## config.mk

```make
export PLATFORM = ihp-sg13g2
export DESIGN_NAME = lh_sweep_arbiter_flat
export DESIGN_NICKNAME = d
export VERILOG_FILES = /design/src/rtl/lh_pkg.sv /design/src/rtl/lh_sweep_arbiter_if.sv /design/src/rtl/lh_rr_arbiter.sv /design/src/rtl/lh_sweep_arbiter.sv /design/src/flat_wrapper.sv
export SDC_FILE = /design/constraint.sdc
export NUM_CORES = 1
export LEC_CHECK = 0
export BUFFER_PORTS_ARGS = -buffer_cell sg13g2_buf_2
export CAP_MARGIN = 20
export CORE_MARGIN = 20
export CORE_UTILIZATION = 51
export CTS_CLUSTER_SIZE = 5
export DETAILED_ROUTE_END_ITERATION = 12
export PLACE_DENSITY = 0.77
export RECOVER_POWER = 100
export SKIP_CTS_REPAIR_TIMING = 1
export SLEW_MARGIN = 0
export SYNTH_ARGS = -nofsm -noshare
export SYNTH_HDL_FRONTEND = slang
export SYNTH_SLANG_ARGS = --single-unit
```

## constraint.sdc

```tcl
create_clock -name CLK -period 2.5 [get_ports CLK]
set_clock_uncertainty 0.15 [all_clocks]
set_input_delay 0.25 -clock CLK [delete_from_list [all_inputs] [get_ports CLK]]
set_output_delay 0.25 -clock CLK [all_outputs]
set_load 0.05 [all_outputs]
```

## src/rtl/lh_pkg.sv

```systemverilog
// -----------------------------------------------------------------------------
// lh_pkg
// Shared definitions for the LightHouse sweep collector:
//   - sweep word layout (32-bit tick count + 2-bit axis address)
//   - axis encoding (LH0 axis0/1, LH1 axis0/1)
//   - output FSM state encoding
//   - DROP_COUNT width, default channel count, saturating add helper
// -----------------------------------------------------------------------------
package lh_pkg;

  localparam int TICK_W        = 32;
  localparam int AXIS_W        = 2;
  localparam int DROP_CNT_W    = 16;
  localparam int N_SENSORS_DEF = 4;

  typedef enum logic [AXIS_W-1:0] {
    AXIS_LH0_A0 = 2'd0,
    AXIS_LH0_A1 = 2'd1,
    AXIS_LH1_A0 = 2'd2,
    AXIS_LH1_A1 = 2'd3
  } lh_axis_e;

  typedef struct packed {
    logic [TICK_W-1:0] ticks;
    logic [AXIS_W-1:0] axis;
  } lh_sweep_t;

  typedef enum logic {
    ST_EMPTY = 1'b0,
    ST_FULL  = 1'b1
  } lh_out_state_e;

  // Saturating add used by the drop counter; sticks at all-ones.
  function automatic logic [DROP_CNT_W-1:0] sat_add_cnt(
    input logic [DROP_CNT_W-1:0] a,
    input logic [DROP_CNT_W-1:0] b
  );
    logic [DROP_CNT_W:0] sum;
    sum = {1'b0, a} + {1'b0, b};
    if (sum[DROP_CNT_W]) begin
      return {DROP_CNT_W{1'b1}};
    end else begin
      return sum[DROP_CNT_W-1:0];
    end
  endfunction

endpackage

```

## src/rtl/lh_sweep_arbiter_if.sv

```systemverilog
// -----------------------------------------------------------------------------
// lh_sweep_arbiter_if
// Host-facing valid/ready channel carrying one sweep result.
//   valid  : word valid (driven by collector)
//   ready  : consumer accepts word (driven by host serializer)
//   data   : 32-bit tick value
//   addr   : 2-bit axis address
//   sensor : originating channel index
// master = collector side, slave = consumer side.
// -----------------------------------------------------------------------------
interface lh_sweep_arbiter_if #(
  parameter int IDX_W = 4
) ();
  import lh_pkg::*;

  logic              valid;
  logic              ready;
  logic [TICK_W-1:0] data;
  logic [AXIS_W-1:0] addr;
  logic [IDX_W-1:0]  sensor;

  modport master (output valid, output data, output addr, output sensor, input  ready);
  modport slave  (input  valid, input  data, input  addr, input  sensor, output ready);

endinterface

```

## src/rtl/lh_rr_arbiter.sv

```systemverilog
// -----------------------------------------------------------------------------
// lh_rr_arbiter
// Combinational N-way round-robin pick. Scans from i_ptr+1 upward (mod N)
// and grants the first set request bit.
//   i_req : request vector
//   i_ptr : index of the previous winner
//   o_gnt : one-hot grant (zero when no request)
//   o_idx : encoded index of the winner
//   o_any : at least one request set
// -----------------------------------------------------------------------------
module lh_rr_arbiter #(
  parameter int N     = 4,
  parameter int IDX_W = 4
) (
  input  logic [N-1:0]     i_req,
  input  logic [IDX_W-1:0] i_ptr,
  output logic [N-1:0]     o_gnt,
  output logic [IDX_W-1:0] o_idx,
  output logic             o_any
);

  localparam int SEL_W = (N > 1) ? $clog2(N) : 1;

  logic [SEL_W-1:0] w_cand;

  // Rotating priority scan starting just after the last winner.
  always_comb begin
    o_gnt  = '0;
    o_idx  = '0;
    o_any  = 1'b0;
    w_cand = '0;
    for (int k = 1; k <= N; k++) begin
      w_cand = SEL_W'((int'(i_ptr) + k) % N);
      if (!o_any && i_req[w_cand]) begin
        o_any         = 1'b1;
        o_gnt[w_cand] = 1'b1;
        o_idx         = IDX_W'(w_cand);
      end else begin
        o_any = o_any;
      end
    end
  end

endmodule

```

## src/rtl/lh_sweep_arbiter.sv

```systemverilog
// -----------------------------------------------------------------------------
// lh_sweep_arbiter
// Collects single-cycle sweep results from N decoders into one-deep slots,
// round-robins among pending slots and presents one word at a time on a
// valid/ready channel. Tracks dropped results per channel and in total.
//   CLK, RST_N   : clock, asynchronous active-low reset
//   ENABLE       : per-channel enable (0 flushes the slot, ignores strobes)
//   SENS_READY   : per-channel one-cycle result strobe
//   SENS_DATA    : tick values, channel i at [32i+31:32i]
//   SENS_ADDR    : axis addresses, channel i at [2i+1:2i]
//   out_if       : host channel (valid/ready/data/addr/sensor)
//   OVERFLOW     : sticky per-channel drop flags
//   CLR_OVF      : clears OVERFLOW and DROP_COUNT (a same-cycle drop wins)
//   DROP_COUNT   : saturating total of dropped results
// -----------------------------------------------------------------------------
module lh_sweep_arbiter
  import lh_pkg::*;
#(
  parameter int N_SENSORS = N_SENSORS_DEF,
  parameter int IDX_W     = 4
) (
  input  logic                      CLK,
  input  logic                      RST_N,
  input  logic [N_SENSORS-1:0]      ENABLE,
  input  logic [N_SENSORS-1:0]      SENS_READY,
  input  logic [TICK_W*N_SENSORS-1:0] SENS_DATA,
  input  logic [AXIS_W*N_SENSORS-1:0] SENS_ADDR,
  lh_sweep_arbiter_if.master        out_if,
  output logic [N_SENSORS-1:0]      OVERFLOW,
  input  logic                      CLR_OVF,
  output logic [DROP_CNT_W-1:0]     DROP_COUNT
);

  lh_out_state_e            r_state;
  lh_out_state_e            w_state_nxt;
  lh_sweep_t                r_slot [N_SENSORS];
  logic [N_SENSORS-1:0]     r_pending;
  logic [IDX_W-1:0]         r_rr_ptr;
  lh_sweep_t                r_out;
  logic [IDX_W-1:0]         r_out_sensor;
  logic [N_SENSORS-1:0]     r_overflow;
  logic [DROP_CNT_W-1:0]    r_drop_cnt;

  logic [N_SENSORS-1:0]     w_req;
  logic [N_SENSORS-1:0]     w_gnt;
  logic [IDX_W-1:0]         w_idx;
  logic                     w_any;
  logic                     w_hs;
  logic                     w_grant_en;
  logic                     w_do_grant;
  logic [N_SENSORS-1:0]     w_granted;
  logic [N_SENSORS-1:0]     w_strobe;
  logic [N_SENSORS-1:0]     w_capture;
  logic [N_SENSORS-1:0]     w_drop;
  logic [N_SENSORS-1:0]     w_pending_nxt;
  logic [N_SENSORS-1:0]     w_overflow_nxt;
  logic [DROP_CNT_W-1:0]    w_drop_num;
  logic [DROP_CNT_W-1:0]    w_drop_cnt_nxt;
  lh_sweep_t                w_sel;

  // Disabled channels are masked so a slot being flushed can never win.
  assign w_req = r_pending & ENABLE;

  lh_rr_arbiter #(
    .N     (N_SENSORS),
    .IDX_W (IDX_W)
  ) u_rr (
    .i_req (w_req),
    .i_ptr (r_rr_ptr),
    .o_gnt (w_gnt),
    .o_idx (w_idx),
    .o_any (w_any)
  );

  assign w_hs       = (r_state == ST_FULL) & out_if.ready;
  assign w_grant_en = (r_state == ST_EMPTY) | w_hs;
  assign w_do_grant = w_grant_en & w_any;
  assign w_granted  = w_do_grant ? w_gnt : '0;
  assign w_strobe   = SENS_READY & ENABLE;

  // A slot being granted this cycle is free for a new capture in the same cycle.
  assign w_capture     = w_strobe & (~r_pending | w_granted);
  assign w_drop        = w_strobe & r_pending & ~w_granted;
  assign w_pending_nxt = ENABLE & (w_capture | (r_pending & ~w_granted));

  // Drop accounting: popcount of this cycle's drops, clear applied first so drops win.
  always_comb begin
    w_drop_num = '0;
    for (int i = 0; i < N_SENSORS; i++) begin
      w_drop_num = w_drop_num + {{(DROP_CNT_W-1){1'b0}}, w_drop[i]};
    end
    if (CLR_OVF) begin
      w_overflow_nxt = w_drop;
      w_drop_cnt_nxt = w_drop_num;
    end else begin
      w_overflow_nxt = r_overflow | w_drop;
      w_drop_cnt_nxt = sat_add_cnt(r_drop_cnt, w_drop_num);
    end
  end

  // One-hot mux of the winning slot.
  always_comb begin
    w_sel = '0;
    for (int i = 0; i < N_SENSORS; i++) begin
      if (w_gnt[i]) begin
        w_sel = w_sel | r_slot[i];
      end else begin
        w_sel = w_sel;
      end
    end
  end

  // Output FSM next-state.
  always_comb begin
    w_state_nxt = r_state;
    case (r_state)
      ST_EMPTY: begin
        if (w_any) begin
          w_state_nxt = ST_FULL;
        end else begin
          w_state_nxt = ST_EMPTY;
        end
      end
      ST_FULL: begin
        if (w_hs && !w_any) begin
          w_state_nxt = ST_EMPTY;
        end else begin
          w_state_nxt = ST_FULL;
        end
      end
      default: w_state_nxt = ST_EMPTY;
    endcase
  end

  // Output FSM state register.
  always_ff @(posedge CLK or negedge RST_N) begin
    if (!RST_N) begin
      r_state <= ST_EMPTY;
    end else begin
      r_state <= w_state_nxt;
    end
  end

  // Per-channel slot capture and pending bits.
  always_ff @(posedge CLK or negedge RST_N) begin
    if (!RST_N) begin
      r_pending <= '0;
      for (int i = 0; i < N_SENSORS; i++) begin
        r_slot[i] <= '0;
      end
    end else begin
      r_pending <= w_pending_nxt;
      for (int i = 0; i < N_SENSORS; i++) begin
        if (w_capture[i]) begin
          r_slot[i].ticks <= SENS_DATA[TICK_W*i +: TICK_W];
          r_slot[i].axis  <= SENS_ADDR[AXIS_W*i +: AXIS_W];
        end
      end
    end
  end

  // Output word register and round-robin pointer; load only on grant.
  always_ff @(posedge CLK or negedge RST_N) begin
    if (!RST_N) begin
      r_out        <= '0;
      r_out_sensor <= '0;
      r_rr_ptr     <= IDX_W'(N_SENSORS - 1);
    end else if (w_do_grant) begin
      r_out        <= w_sel;
      r_out_sensor <= w_idx;
      r_rr_ptr     <= w_idx;
    end
  end

  // Sticky overflow flags and saturating drop counter.
  always_ff @(posedge CLK or negedge RST_N) begin
    if (!RST_N) begin
      r_overflow <= '0;
      r_drop_cnt <= '0;
    end else begin
      r_overflow <= w_overflow_nxt;
      r_drop_cnt <= w_drop_cnt_nxt;
    end
  end

  assign out_if.valid  = (r_state == ST_FULL);
  assign out_if.data   = r_out.ticks;
  assign out_if.addr   = r_out.axis;
  assign out_if.sensor = r_out_sensor;
  assign OVERFLOW      = r_overflow;
  assign DROP_COUNT    = r_drop_cnt;

endmodule

```

## src/flat_wrapper.sv

```systemverilog
// flat-port wrapper written by rule: the top's interface ports become plain ports
module lh_sweep_arbiter_flat import lh_pkg::*;
#(
  parameter int N_SENSORS = N_SENSORS_DEF,
  parameter int IDX_W     = 4
)
  (CLK, RST_N, ENABLE, SENS_READY, SENS_DATA, SENS_ADDR, OVERFLOW, CLR_OVF, DROP_COUNT, out_if_valid, out_if_data, out_if_addr, out_if_sensor, out_if_ready);
  lh_sweep_arbiter_if #(.IDX_W(IDX_W)) out_if_i ();
  input  logic CLK;
  input  logic RST_N;
  input  logic [N_SENSORS-1:0] ENABLE;
  input  logic [N_SENSORS-1:0] SENS_READY;
  input  logic [TICK_W*N_SENSORS-1:0] SENS_DATA;
  input  logic [AXIS_W*N_SENSORS-1:0] SENS_ADDR;
  output logic [N_SENSORS-1:0] OVERFLOW;
  input  logic CLR_OVF;
  output logic [DROP_CNT_W-1:0] DROP_COUNT;
  output wire logic [$bits(out_if_i.valid)-1:0] out_if_valid;
  output wire logic [$bits(out_if_i.data)-1:0] out_if_data;
  output wire logic [$bits(out_if_i.addr)-1:0] out_if_addr;
  output wire logic [$bits(out_if_i.sensor)-1:0] out_if_sensor;
  input wire logic [$bits(out_if_i.ready)-1:0] out_if_ready;
  assign out_if_valid = out_if_i.valid;
  assign out_if_data = out_if_i.data;
  assign out_if_addr = out_if_i.addr;
  assign out_if_sensor = out_if_i.sensor;
  assign out_if_i.ready = out_if_ready;
  lh_sweep_arbiter #(.N_SENSORS(N_SENSORS), .IDX_W(IDX_W)) u_core (.CLK(CLK), .RST_N(RST_N), .ENABLE(ENABLE), .SENS_READY(SENS_READY), .SENS_DATA(SENS_DATA), .SENS_ADDR(SENS_ADDR), .out_if(out_if_i), .OVERFLOW(OVERFLOW), .CLR_OVF(CLR_OVF), .DROP_COUNT(DROP_COUNT));
endmodule
```

Yosys cells after proc, flatten, opt, wreduce, memory -nomap -nowiden

Cells that the tools add are included.

Bits in registers: 201
Input bits: 148

Add/subtract/negate cells: 8
Magnitude comparators: 8
Multiplexer cells: 39
Bitwise gates (word level): 22
Reductions and logical operators: 12

Operators with widths:

| cell                  | number |
|---|---|
| $mux W34              | 4 |
| $or A34 B34 Y34       | 3 |
| $add A16 B1 Y16       | 2 |
| $mux W16              | 2 |
| $mux W4               | 8 |
| $and A4 B4 Y4         | 7 |
| $or A4 B4 Y4          | 6 |
| $add A16 B16 Y17      | 1 |
| $mux W1               | 14 |
| $lt A2 B3 Y1 const B  | 4 |
| $bmux W1 S2           | 4 |
| $demux W1 S2          | 4 |
| $ge A2 B1 Y1 const B  | 4 |
| $logic_and A1 B1 Y1   | 8 |
| $not A4 Y4            | 2 |
| $add A2 B1 Y2 const B | 2 |
| $add A2 B2 Y2 const B | 2 |
| $logic_not A1 Y1      | 4 |
| $mux W2               | 2 |
| $add A1 B1 Y2         | 1 |
| $and A1 B1 Y1         | 2 |
| $pmux W1 S2           | 1 |
| $not A1 Y1            | 1 |
| $or A1 B1 Y1          | 1 |

Depth between registers and ports, before layout

Gate-level depths: netlist (run 1).

Depth after elaboration: 23
Gate-level depth with buffers: 13

Modules after synthesis

Synthesis (run 1) repeated with hierarchy kept, for this count alone.

Cell total of the unflattened synthesis: 745
Area total of the unflattened synthesis: 16424.8 µm²

Modules (own cells, without submodules):

| module           | times used | cells each | area an instance (µm²) |
|---|---|---|---|
| lh_sweep_arbiter | 1          | 705        | 16060.2 |
| lh_rr_arbiter    | 1          | 40         | 364.7 |

Least setup slack after synthesis (run 1)

No wires, ideal clock.

Path type: flip-flop to flip-flop
From: register u_core.r_state, in the netlist u_core.out_if.valid
To: register u_core.r_drop_cnt[13], in the netlist u_core.DROP_COUNT[13]
Arrival time: 1.618 ns
Required time: 2.212 ns
Path slack: 0.594 ns
Stages on the path, launching flop included: 10
Buffers on the path: 0
Cells stage by stage: dfrbpq_1 nand2b_1 and2_1 a221oi_1 a21oi_2 nor4_2 nor3_2 nor3_1 nand3_1 a221oi_1

Word-level cells in the longest chain between the ends: 12

Ends and longest elaborated chain:

| what                                               | line                                           | source |
|---|---|---|
| start, declared                                    | lh_sweep_arbiter.sv:34                         | `lh_out_state_e r_state;` |
| start signal, assigned                             | lh_sweep_arbiter.sv:140                        | `r_state <= w_state_nxt;` |
| $and A1 B1 Y1 / $not A1 Y1 (equally long branches) | lh_sweep_arbiter.sv:75, lh_sweep_arbiter.sv:76 |  |
| $or A1 B1 Y1 (*)                                   | lh_sweep_arbiter.sv:76                         | `assign w_grant_en = (r_state == ST_EMPTY) \| w_hs;` |
| $and A1 B1 Y1 (*)                                  | lh_sweep_arbiter.sv:77                         | `assign w_do_grant = w_grant_en & w_any;` |
| $mux W4 (*)                                        | lh_sweep_arbiter.sv:78                         | `assign w_granted = w_do_grant ? w_gnt : '0;` |
| $not A4 Y4 (*)                                     | lh_sweep_arbiter.sv:83                         | `assign w_drop = w_strobe & r_pending & ~w_granted;` |
| $and A4 B4 Y4 (*)                                  | lh_sweep_arbiter.sv:83                         |  |
| $add A1 B1 Y2                                      | lh_sweep_arbiter.sv:90                         | `w_drop_num = w_drop_num + {{(DROP_CNT_W-1){1'b0}}, w_drop[i]};` |
| $add A16 B1 Y16                                    | lh_sweep_arbiter.sv:90                         |  |
| $add A16 B1 Y16 (*)                                | lh_sweep_arbiter.sv:90                         |  |
| $add A16 B16 Y17                                   | lh_pkg.sv:39                                   | `sum = {1'b0, a} + {1'b0, b};` |
| $mux W16                                           | lh_pkg.sv:40                                   | `if (sum[DROP_CNT_W]) begin` |
| $mux W16 (*)                                       | lh_sweep_arbiter.sv:92                         | `if (CLR_OVF) begin` |
| via u_core.w_drop_cnt_nxt[13]                      | lh_sweep_arbiter.sv:58                         | `logic [DROP_CNT_W-1:0] w_drop_cnt_nxt;` |
| end signal, assigned                               | lh_sweep_arbiter.sv:182                        | `r_drop_cnt <= w_drop_cnt_nxt;` |
| end, declared                                      | lh_sweep_arbiter.sv:42                         | `logic [DROP_CNT_W-1:0] r_drop_cnt;` |

The timed path passes the listed nets; every way through them passes the cells marked *.
A chain may end at the register's enable or synchronous reset.

Worst setup path after layout (run 1)

From: input port ENABLE[0]
To: register u_core.r_slot[115] (netlist bit)

Word-level cells in the longest chain between the ends: 17

Ends and longest elaborated chain:

| what                          | line                   | source |
|---|---|---|
| start, declared               | flat_wrapper.sv:11     | `input logic [N_SENSORS-1:0] ENABLE;` |
| $and A4 B4 Y4                 | lh_sweep_arbiter.sv:62 | `assign w_req = r_pending & ENABLE;` |
| $bmux W1 S2                   | lh_rr_arbiter.sv:34    | `if (!o_any && i_req[w_cand]) begin` |
| $mux W1 (not written as such) | lh_rr_arbiter.sv:34    |  |
| $mux W1                       | lh_rr_arbiter.sv:34    |  |
| $logic_not A1 Y1              | lh_rr_arbiter.sv:34    |  |
| $logic_and A1 B1 Y1           | lh_rr_arbiter.sv:34    |  |
| $mux W1                       | lh_rr_arbiter.sv:34    |  |
| $logic_not A1 Y1              | lh_rr_arbiter.sv:34    |  |
| $logic_and A1 B1 Y1           | lh_rr_arbiter.sv:34    |  |
| $mux W1                       | lh_rr_arbiter.sv:34    |  |
| $logic_not A1 Y1              | lh_rr_arbiter.sv:34    |  |
| $logic_and A1 B1 Y1           | lh_rr_arbiter.sv:34    |  |
| $mux W1                       | lh_rr_arbiter.sv:34    |  |
| $and A1 B1 Y1                 | lh_sweep_arbiter.sv:77 |  |
| $mux W4                       | lh_sweep_arbiter.sv:78 |  |
| $or A4 B4 Y4                  | lh_sweep_arbiter.sv:82 | `assign w_capture = w_strobe & (~r_pending \| w_granted);` |
| $and A4 B4 Y4 (*)             | lh_sweep_arbiter.sv:82 |  |
| end, declared                 | lh_sweep_arbiter.sv:36 | `lh_sweep_t r_slot [N_SENSORS];` |

Every way passes the cells marked *; elsewhere a longest branch is shown, timed or not. The select of a mux whose other input is x is not followed.

==> results of run 1 <==
[cell usage in the layout (no fill, tap or decap), drive strengths merged, types with 20 or more instances in the layout]
cell	n
a21o	20
a21oi	35
a221oi	27
a22oi	57
and2	33
buf	352
dfrbpq	199
dlygate4sd3	145
inv	20
mux2	137
o21ai	35
[registers in the layout, indices dropped and copies added (netlist names)]
register              cells
u_core.r_slot           136
u_core.out_if.data       32
u_core.DROP_COUNT        16
u_core.OVERFLOW           4
u_core.r_pending          4
u_core.out_if.addr        2
u_core.out_if.sensor      2
u_core.r_rr_ptr           2
u_core.out_if.valid       1
[worst max-delay path: stages]
cell	delay, ns
dlygate4sd3_1	0.36
buf_1	0.12
a22oi_1	0.18
a21o_1	0.20
buf_1	0.20
o21ai_1	0.18
and3_1	0.36
buf_1	0.34
mux2_1	0.25
[worst max path at each step]
stage	start	to
global route	ENABLE[0]	u_core.r_slot[55]
floorplan	u_core.out_if.valid	u_core.DROP_COUNT[13]
CTS	u_core.r_pending[2]	u_core.DROP_COUNT[3]
global placement	ENABLE[1]	u_core.r_slot[53]
detailed placement	ENABLE[2]	u_core.DROP_COUNT[3]
finish	ENABLE[0]	u_core.r_slot[115]
[cell families after synthesis]
group | after synthesis | synth area share, %
flip-flops | 199 | 60.9
AND/OR/NAND/NOR | 125 | 7.22
multiplexers | 137 | 15.5
other | 1 | 0.0454
buffers and inverters | 70 | 3.38
AO/OA/AOI/OAI | 174 | 11.9
XOR/XNOR | 11 | 0.998
[per-layer routing]
metal   share of wire (%)  GRT usage [%]  routed length (um)
Metal2                 53           23.6               22000
Metal3                 42           16.6               17800
Metal5                  0              0                   0
Metal4                5.0          0.158                2110
[power groups by stage]
stage / combinational, mW / clock [mW] / sequential (mW)
floorplan: 0.572 / 0 / 5.60
CTS: 1.30 / 2.89 / 5.35
detailed placement: 1.29 / 0 / 5.38
global placement: 1.27 / 0 / 5.37
global route: 1.52 / 3.03 / 5.41
finish: 1.43 / 2.88 / 5.36
[through the flow]
stage | power [mW] | setup WS, ns | hold slack, ns | instance area, sq um | std cells
floorplan | 6.17 | 0.594 | 0.148 | 16000 | 718
global placement | 6.64 | 0.221 | 0.133 | 18100 | 964
detailed placement | 6.67 | 0.207 | 0.142 | 18100 | 964
CTS | 9.54 | 0.298 | -0.117 | 19700 | 1020
global route | 9.96 | 0.0453 | 0.00752 | 21900 | 1166
finish | 9.68 | 0.152 | 0.0146 | 21900 | 1166
[layout make-up]
cell class	count	area [sq um]	share of cell area, %
Antenna cell	1	5.44	0.0248
Tie cell	2	14.5	0.0662
Sequential cell	199	9750	44.5
Clock inverter	7	38.1	0.174
Inverter	13	70.8	0.323
Clock buffer	49	1500	6.86
Timing Repair Buffer	448	4840	22.1
Multi-Input combinational cell	447	5700	26.0
==> run_results.csv, run 1 <==
group,metric,value,unit
synth,synth.top_cell.area_share,60.9,%
clock_tree,clock_path_buffers,3,
synth,yosysUniqueCellTypes,30,
worst_setup_path,timing.rr.start,"u_core.r_pending[2]",
power,p_switching,2.02,mW
placement,routabilityCongestion,0.611,
timing,hold_viol,0,
cells_and_area,final_util,71.4,%
global_routing,grt_pass1_vias,6996,
synth,yosysMostFrequentCell,"dfrbpq_1",
global_routing,grt-ovfl-total,0,
clock_tree,clockRootBuffer,"buf_8",
synth,synth.largest_area_cell,"dfrbpq_1",
timing,finalCritPeriodShare,93.9,%
clock_tree,cts_max_level,5,
power,leakagePower,767,nW
timing,fin_crit,2.35,ns
global_routing,grt_max_degree,17,
power,internal_power,7.65,mW
cells_and_area,synthToLayoutAreaGrowth,37.0,%
timing,finalSetupViolations,0,
power,vdd_drop_max,6.70,mV
worst_setup_path,r2r_cells,7,
synth,synthTopCellsByCount,"dfrbpq_1 (199), mux2_1 (137), a22oi_1 (57)",
global_routing,grtUsageTotal,9.90,%
run_status,violations,"fanout limit",
clock_tree,clkLatencyLatePin,0.37,ns
synth,yosysWarnings,1,
placement,place.detailed.hpwl,27700,um
synth,netlist_area,16000,sq um
power,powerDensity,441,nW/um^2
drt,wl_per_cell,35.9,um
power,clkPwrFrac,29.8,%
drt,firstDrtPassIters,5,
global_routing,antenna_found_initial,1,
clock_tree,cts_buffers,49,
synth,synth.area.top_cells,"dfrbpq_1 (61%), mux2_1 (16%), a22oi_1 (3.9%), a221oi_1 (2.4%), o21ai_1 (2.0%)",
timing,tns,0,ns
drt,vias,7555,
drt,drtAntennaViolNets,0,
drt,routed_via_density,6.48,
die,ioPinCount,207,
worst_setup_path,worstSetupPathType,"primary input to flop",
worst_setup_path,cp.required,2.60,ns
die,start_util,52.1,%
cells_and_area,fillers,1191,
synth,netlist_instances,717,
synth,seq_area_frac_synth,60.9,%
worst_setup_path,cp-start-kind,"primary input",
cells_and_area,fin_nets,1308,
power,p_seq_share,55.4,%
run,maxCapViolCount,0,
run_status,status,"complete, but fails checks",
die,die_x,217,um
power,switching_share,20.9,%
timing,drv_fanout,1,
die,core,30700,sq um
die,rows,46,
timing,fmax,426,MHz
min_path,min_path_cells,3,
worst_setup_path,cp-end-kind,"flop",
die,die_h,217,um
drt,drt_wl_total,41800,um
clock_tree,tritoncts,"done",
timing,rsz0062_at_grt,"false",
die,taps,0,
synth,postSynthAreaPerCell,22.3,sq um
worst_setup_path,cp_data_arrival_time,2.45,ns
die,die_area,47200,sq um
drt,drt_iter0_drc,503,
global_routing,grt_first_pass_wirelength,52700,um
synth,synth_top_flop_cell,"dfrbpq_1",
cells_and_area,drive_above_1_share,17.3,%
drt,drc_errors,0,
synth,synth_seq_cells,199,
timing,worst_pin_slew,0.406,ns
min_path,min_from,"SENS_READY[1]",
clock_tree,clock_sinks,199,
timing,drv_slew,0,
worst_setup_path,timing.rr.end,"u_core.r_slot[115]",
min_path,hold_end,"u_core.r_pending[1]",
timing,max_slew_margin,83.8,%
worst_setup_path,r2r_setup_slack,0.25,ns
placement,portBuffers,204,
power,power_frac_comb,14.8,%
worst_setup_path,critical_path.max_fanout,8,
clock_tree,path_clk_slew,0.03,ns
min_path,hold_path_class,"primary input to flop",
(Power assumes the default switching activity.)
==> run 2, diff against run 1 <==
==> constraint.sdc (replaced) <==
create_clock -name CLK -period 2.71 [get_ports CLK]
set_clock_uncertainty 0.15 [all_clocks]
set_input_delay 0.271 -clock CLK [delete_from_list [all_inputs] [get_ports CLK]]
set_output_delay 0.271 -clock CLK [all_outputs]
set_load 0.02 [all_outputs]
==> run 2 against run 1 <==
The flow still finishes with violations (fanout limit). Combinational power fell by 21%. Sequential power down 7.6%. Routed wire length decreased by 2.2%. Critical path type unchanged. Largest power group unchanged.
==> run_results.csv, run 2 (synthesis gave the netlist of run 1 again) <==
group,metric,value,unit
worst_setup_path,cp.required,2.79,ns
timing,drv_slew,0,
timing,drv_fanout,1,
drt,drt_wl_total,40900,um
timing,fin_crit,2.37,ns
cells_and_area,synthToLayoutAreaGrowth,36.9,%
cells_and_area,drive_above_1_share,16.8,%
timing,max_slew_margin,80.2,%
die,die_area,47200,sq um
die,start_util,52.1,%
clock_tree,tritoncts,"done",
cells_and_area,final_cells,1168,
cells_and_area,top_register,"u_core.r_slot",
die,taps,0,
timing,finalHoldWorstSlack,0.0308,ns
placement,portBuffers,204,
power,switching_share,19.4,%
timing,worst_pin_slew,0.497,ns
drt,vias,7643,
global_routing,grt_first_pass_wirelength,51100,um
cells_and_area,final_cell_mix,"dfrbpq_1 (199), buf_1 (161), dlygate4sd3_1 (145), buf_2 (144), mux2_1 (137)",
placement,dp_slack,0.443,ns
power,p_seq_share,56.5,%
die,ioPinCount,207,
run_status,status,"complete, but fails checks",
drt,routed_via_density,6.54,
worst_setup_path,cp-end-kind,"flop",
clock_tree,clkLatencyLatePin,0.37,ns
drt,drtAntennaViolNets,0,
min_path,hold_path_class,"primary input to flop",
die,die_h,217,um
global_routing,grt_pass1_vias,6963,
die,rows,46,
clock_tree,clock_path_buffers,3,
run_status,violations,"fanout limit",
power,p_switching,1.69,mW
clock_tree,clockRootBuffer,"buf_8",
die,die_x,217,um
clock_tree,cts_buffers,49,
global_routing,grt-ovfl-total,0,
cells_and_area,diodes,0,
drt,wl_per_cell,35.0,um
timing,rsz0062_at_grt,"false",
timing,fmax,423,MHz
cells_and_area,fillers,1206,
timing,finalCritPeriodShare,87.3,%
drt,drt_iter0_drc,558,
power,leakagePower,766,nW
timing,hold_viol,0,
timing,postLayoutSetupSlackWorst,0.344,ns
global_routing,grtUsageTotal,9.53,%
placement,placedCellCount,967,
cells_and_area,final_util,71.4,%
drt,drc_errors,0,
clock_tree,path_clk_slew,0.03,ns
placement,routabilityCongestion,0.605,
worst_setup_path,crit_start,"ENABLE[3]",
placement,place.detailed.hpwl,26800,um
power,powerDensity,399,nW/um^2
clock_tree,clock_sinks,199,
drt,firstDrtPassIters,5,
power,vdd_drop_max,4.03,mV
cells_and_area,mostFrequentLayoutCell,"dfrbpq_1",
worst_setup_path,r2r_cells,10,
power,internal_power,7.06,mW
timing,tns,0,ns
min_path,min_from,"SENS_READY[0]",
worst_setup_path,worstSetupPathType,"primary input to flop",
cells_and_area,largest_reg_flops,136,
worst_setup_path,critical_path.max_fanout,6,
power,power_frac_comb,12.9,%
timing,finalSetupViolations,0,
global_routing,antenna_found_initial,0,
worst_setup_path,timing.rr.start,"u_core.r_rr_ptr[0]",
clock_tree,cts_max_level,5,
power,clkPwrFrac,30.5,%
min_path,min_path_cells,3,
worst_setup_path,cp_data_arrival_time,2.44,ns
global_routing,grt_max_degree,17,
run,maxCapViolCount,0,
die,core,30700,sq um
cells_and_area,fin_nets,1311,
worst_setup_path,cp-start-kind,"primary input",
worst_setup_path,r2r_setup_slack,0.43,ns
==> run 2: cell count changes in the layout (fill, tap and decap cells not counted) <==
cell	before	now
buf_2	147	144
nor4_1	1	2
nor4_2	2	1
antennanp	1	0
nor3_1	11	12
buf_1	155	161
nor3_2	1	0
==> run 2: worst max-delay path, cell delays in order <==
cell and delay (ns):
dlygate4sd3_1 0.34, buf_1 0.11, a22oi_1 0.17, or2_1 0.16, a221oi_1 0.35, nor3_1 0.10
nor4_1 0.21, nor3_1 0.16, nor4_2 0.29, nand2_1 0.11, a221oi_1 0.16
==> run 2: power groups by stage <==
stage / Sequential, mW / Combinational [mW] / Clock [mW]
finish: 4.95 / 1.13 / 2.67
CTS: 4.93 / 1.00 / 2.67
global placement: 4.95 / 0.983 / 0
detailed placement: 4.96 / 1.00 / 0
global route: 4.99 / 1.21 / 2.81
floorplan: 4.98 / 0.526 / 0
==> run 2: path summary, 6_finish.rpt <==
| path | end |
|---|---|
| min in group asynchronous | u_core.out_if.data[0] |
| worst min register to register | u_core.OVERFLOW[3] |
| max in group asynchronous | u_core.r_slot[27] |
| worst max-delay path | u_core.DROP_COUNT[14] |
| worst min-delay path | u_core.r_pending[0] |
| worst max register to register | u_core.DROP_COUNT[14] |
==> run 2: metal layers <==
metal / up-vias / GRT usage [%] / routed length, um
Metal1: 3674 / - / -
Metal2: 3659 / 22.5 / 21100
Metal3: 308 / 16.3 / 17500
Metal4: 2 / 0 / 2340
Metal5: - / 0 / 7
==> run 2: layout make-up <==
class,count,area (sq um),share of cell area [%]
Clock inverter,7,38.1,0.174
Multi-Input combinational cell,447,5680,25.9
Timing Repair Buffer,451,4860,22.2
Tie cell,2,14.5,0.0662
Sequential cell,199,9750,44.5
Inverter,13,70.8,0.323
Clock buffer,49,1500,6.86
==> run 2: per-stage QoR <==
stage | area [sq um] | total power [mW]
floorplan | 16000 | 5.51
global placement | 18200 | 5.94
detailed placement | 18200 | 5.96
CTS | 19700 | 8.61
global route | 21900 | 9.01
finish | 21900 | 8.75
==> run 3, diff against run 2 <==
--- a/config.mk
+++ b/config.mk
@@ -9,7 +9,8 @@
 export CAP_MARGIN = 20
 export CORE_MARGIN = 20
 export CORE_UTILIZATION = 51
-export CTS_CLUSTER_SIZE = 5
+export CTS_BUF_LIST = sg13g2_buf_4
+export CTS_CLUSTER_SIZE = 6
 export DETAILED_ROUTE_END_ITERATION = 12
 export PLACE_DENSITY = 0.77
 export RECOVER_POWER = 100
==> constraint.sdc (replaced) <==
create_clock -name CLK -period 2.71 [get_ports CLK]
set_clock_uncertainty 0.15 [all_clocks]
set_input_delay 0.271 -clock CLK [delete_from_list [all_inputs] [get_ports CLK]]
set_output_delay 0.271 -clock CLK [all_outputs]
set_load 0.05 [all_outputs]
==> run 3 against run 2 <==
Hold slack got worse by 0.0058 ns. Power fell by 13%. Critical path depth did not move. Via count fell by 2.4%. The flow still finishes with violations (fanout limit). Utilization fell by 2.5 points. Combinational power rose by 16%. Die area did not move.
==> run_results.csv, run 3 (synthesis gave the netlist of run 1 again) <==
group,metric,value,unit
timing,finalCritPeriodShare,86.7,%
cells_and_area,synthToLayoutAreaGrowth,32.1,%
min_path,min_path_cells,4,
cells_and_area,final_util,68.8,%
drt,drc_errors,0,
clock_tree,path_clk_slew,0.04,ns
power,powerDensity,360,nW/um^2
worst_setup_path,timing.rr.end,"u_core.DROP_COUNT[14]",
clock_tree,clkLatencyLatePin,0.40,ns
worst_setup_path,timing.rr.start,"u_core.r_rr_ptr[0]",
drt,vias,7457,
worst_setup_path,r2r_setup_slack,0.41,ns
clock_tree,tritoncts,"done",
power,leakagePower,790,nW
clock_tree,clockRootBuffer,"buf_4",
clock_tree,clock_path_buffers,3,
run_status,status,"complete, but fails checks",
worst_setup_path,worstSetupPathType,"primary input to flop",
drt,firstDrtPassIters,4,
cells_and_area,postLayoutCellArea,21100,sq um
placement,place.detailed.hpwl,26800,um
die,start_util,52.1,%
min_path,hold_path_class,"primary input to flop",
drt,drtAntennaViolNets,0,
timing,tns,0,ns
clock_tree,clock_sinks,199,
die,core,30700,sq um
placement,routabilityCongestion,0.605,
die,ioPinCount,207,
worst_setup_path,cp_data_arrival_time,2.45,ns
clock_tree,cts_max_level,5,
global_routing,grt_pass1_vias,6958,
timing,fin_crit,2.35,ns
timing,finalSetupViolations,0,
placement,placedCellCount,967,
worst_setup_path,cp.required,2.81,ns
global_routing,grtUsageTotal,9.40,%
drt,routed_via_density,6.38,
cells_and_area,drive_above_1_share,16.8,%
run_status,violations,"fanout limit",
cells_and_area,diodes,0,
global_routing,grt-ovfl-total,0,
die,taps,0,
cells_and_area,largest_reg_flops,136,
global_routing,antenna_found_initial,0,
min_path,hold_end,"u_core.OVERFLOW[3]",
drt,drt_iter0_drc,561,
die,die_h,217,um
cells_and_area,fin_nets,1312,
drt,wl_per_cell,33.7,um
cells_and_area,final_cell_mix,"dfrbpq_1 (199), buf_1 (161), dlygate4sd3_1 (146), buf_2 (144), mux2_1 (137)",
die,rows,46,
cells_and_area,mostFrequentLayoutCell,"dfrbpq_1",
timing,max_slew_margin,80.6,%
die,die_area,47200,sq um
timing,hold_viol,0,
timing,rsz0062_at_grt,"false",
placement,portBuffers,204,
global_routing,grt_max_degree,17,
global_routing,grt_first_pass_wirelength,50600,um
clock_tree,cts_buffers,49,
cells_and_area,top_register,"u_core.r_slot",
worst_setup_path,r2r_cells,10,
cells_and_area,final_cells,1169,
timing,fmax,425,MHz
drt,drt_wl_total,39400,um
worst_setup_path,critical_path.max_fanout,6,
timing,worst_pin_slew,0.486,ns
die,die_x,217,um
timing,drv_slew,0,
worst_setup_path,crit_start,"ENABLE[3]",
timing,drv_fanout,1,
worst_setup_path,cp-end-kind,"flop",
power,vdd_drop_max,3.41,mV
min_path,min_from,"SENS_READY[3]",
placement,place_area,18200,sq um
run,maxCapViolCount,0,
worst_setup_path,cp-start-kind,"primary input",
power,total_power,7.61,mW
## run 3: changes by cell type in the layout (fill, tap and decap cells not counted)
cell	delta
dlygate4sd3_1	+1
buf_16	-16
buf_8	-33
buf_4	+49
## run 3: per-layer routing
metal / vias up / routed length [um] / GRT usage (%)
Metal5: - / 31 / 0
Metal3: 215 / 17300 / 16.2
Metal2: 3573 / 20700 / 21.9
Metal1: 3665 / - / -
Metal4: 4 / 1350 / 0.0373
## run 3: worst max-delay path: stages
cell	delay (ns)
dlygate4sd3_1	0.34
buf_1	0.11
a22oi_1	0.18
or2_1	0.16
a221oi_1	0.35
nor3_1	0.10
nor4_1	0.21
nor3_1	0.15
nor4_2	0.29
nand2_1	0.11
a221oi_1	0.16
## run 3: worst max path at each step
stage | end | slack [ns]
after detailed placement | u_core.DROP_COUNT[14] | 0.44
after global placement | u_core.r_slot[27] | 0.51
after global routing | u_core.DROP_COUNT[14] | 0.24
after CTS | u_core.DROP_COUNT[14] | 0.52
after floorplan | u_core.DROP_COUNT[13] | 0.80
final | u_core.DROP_COUNT[14] | 0.36
## run 3: where the power goes
group	internal (mW)	switching, mW
clock network	0.671	0.704
logic	0.586	0.722
registers	4.69	0.231
total	5.95	1.66
## run 3: metrics by stage
step	setup WS [ns]	hold WS [ns]
after floorplan	0.804	0.148
after global placement	0.514	0.129
after detailed placement	0.443	0.143
after CTS	0.518	-0.129
after global routing	0.239	0.00500
final	0.359	0.0250
## run 3: cell type report
| type | count | area [sq um] |
|---|---|---|
| Multi-Input combinational cell | 447 | 5680 |
| Fill cell | 1257 | 9570 |
| Tie cell | 2 | 14.5 |
| Inverter | 13 | 70.8 |
| Clock buffer | 49 | 711 |
| Clock inverter | 7 | 38.1 |
| Sequential cell | 199 | 9750 |
| Timing Repair Buffer | 452 | 4870 |
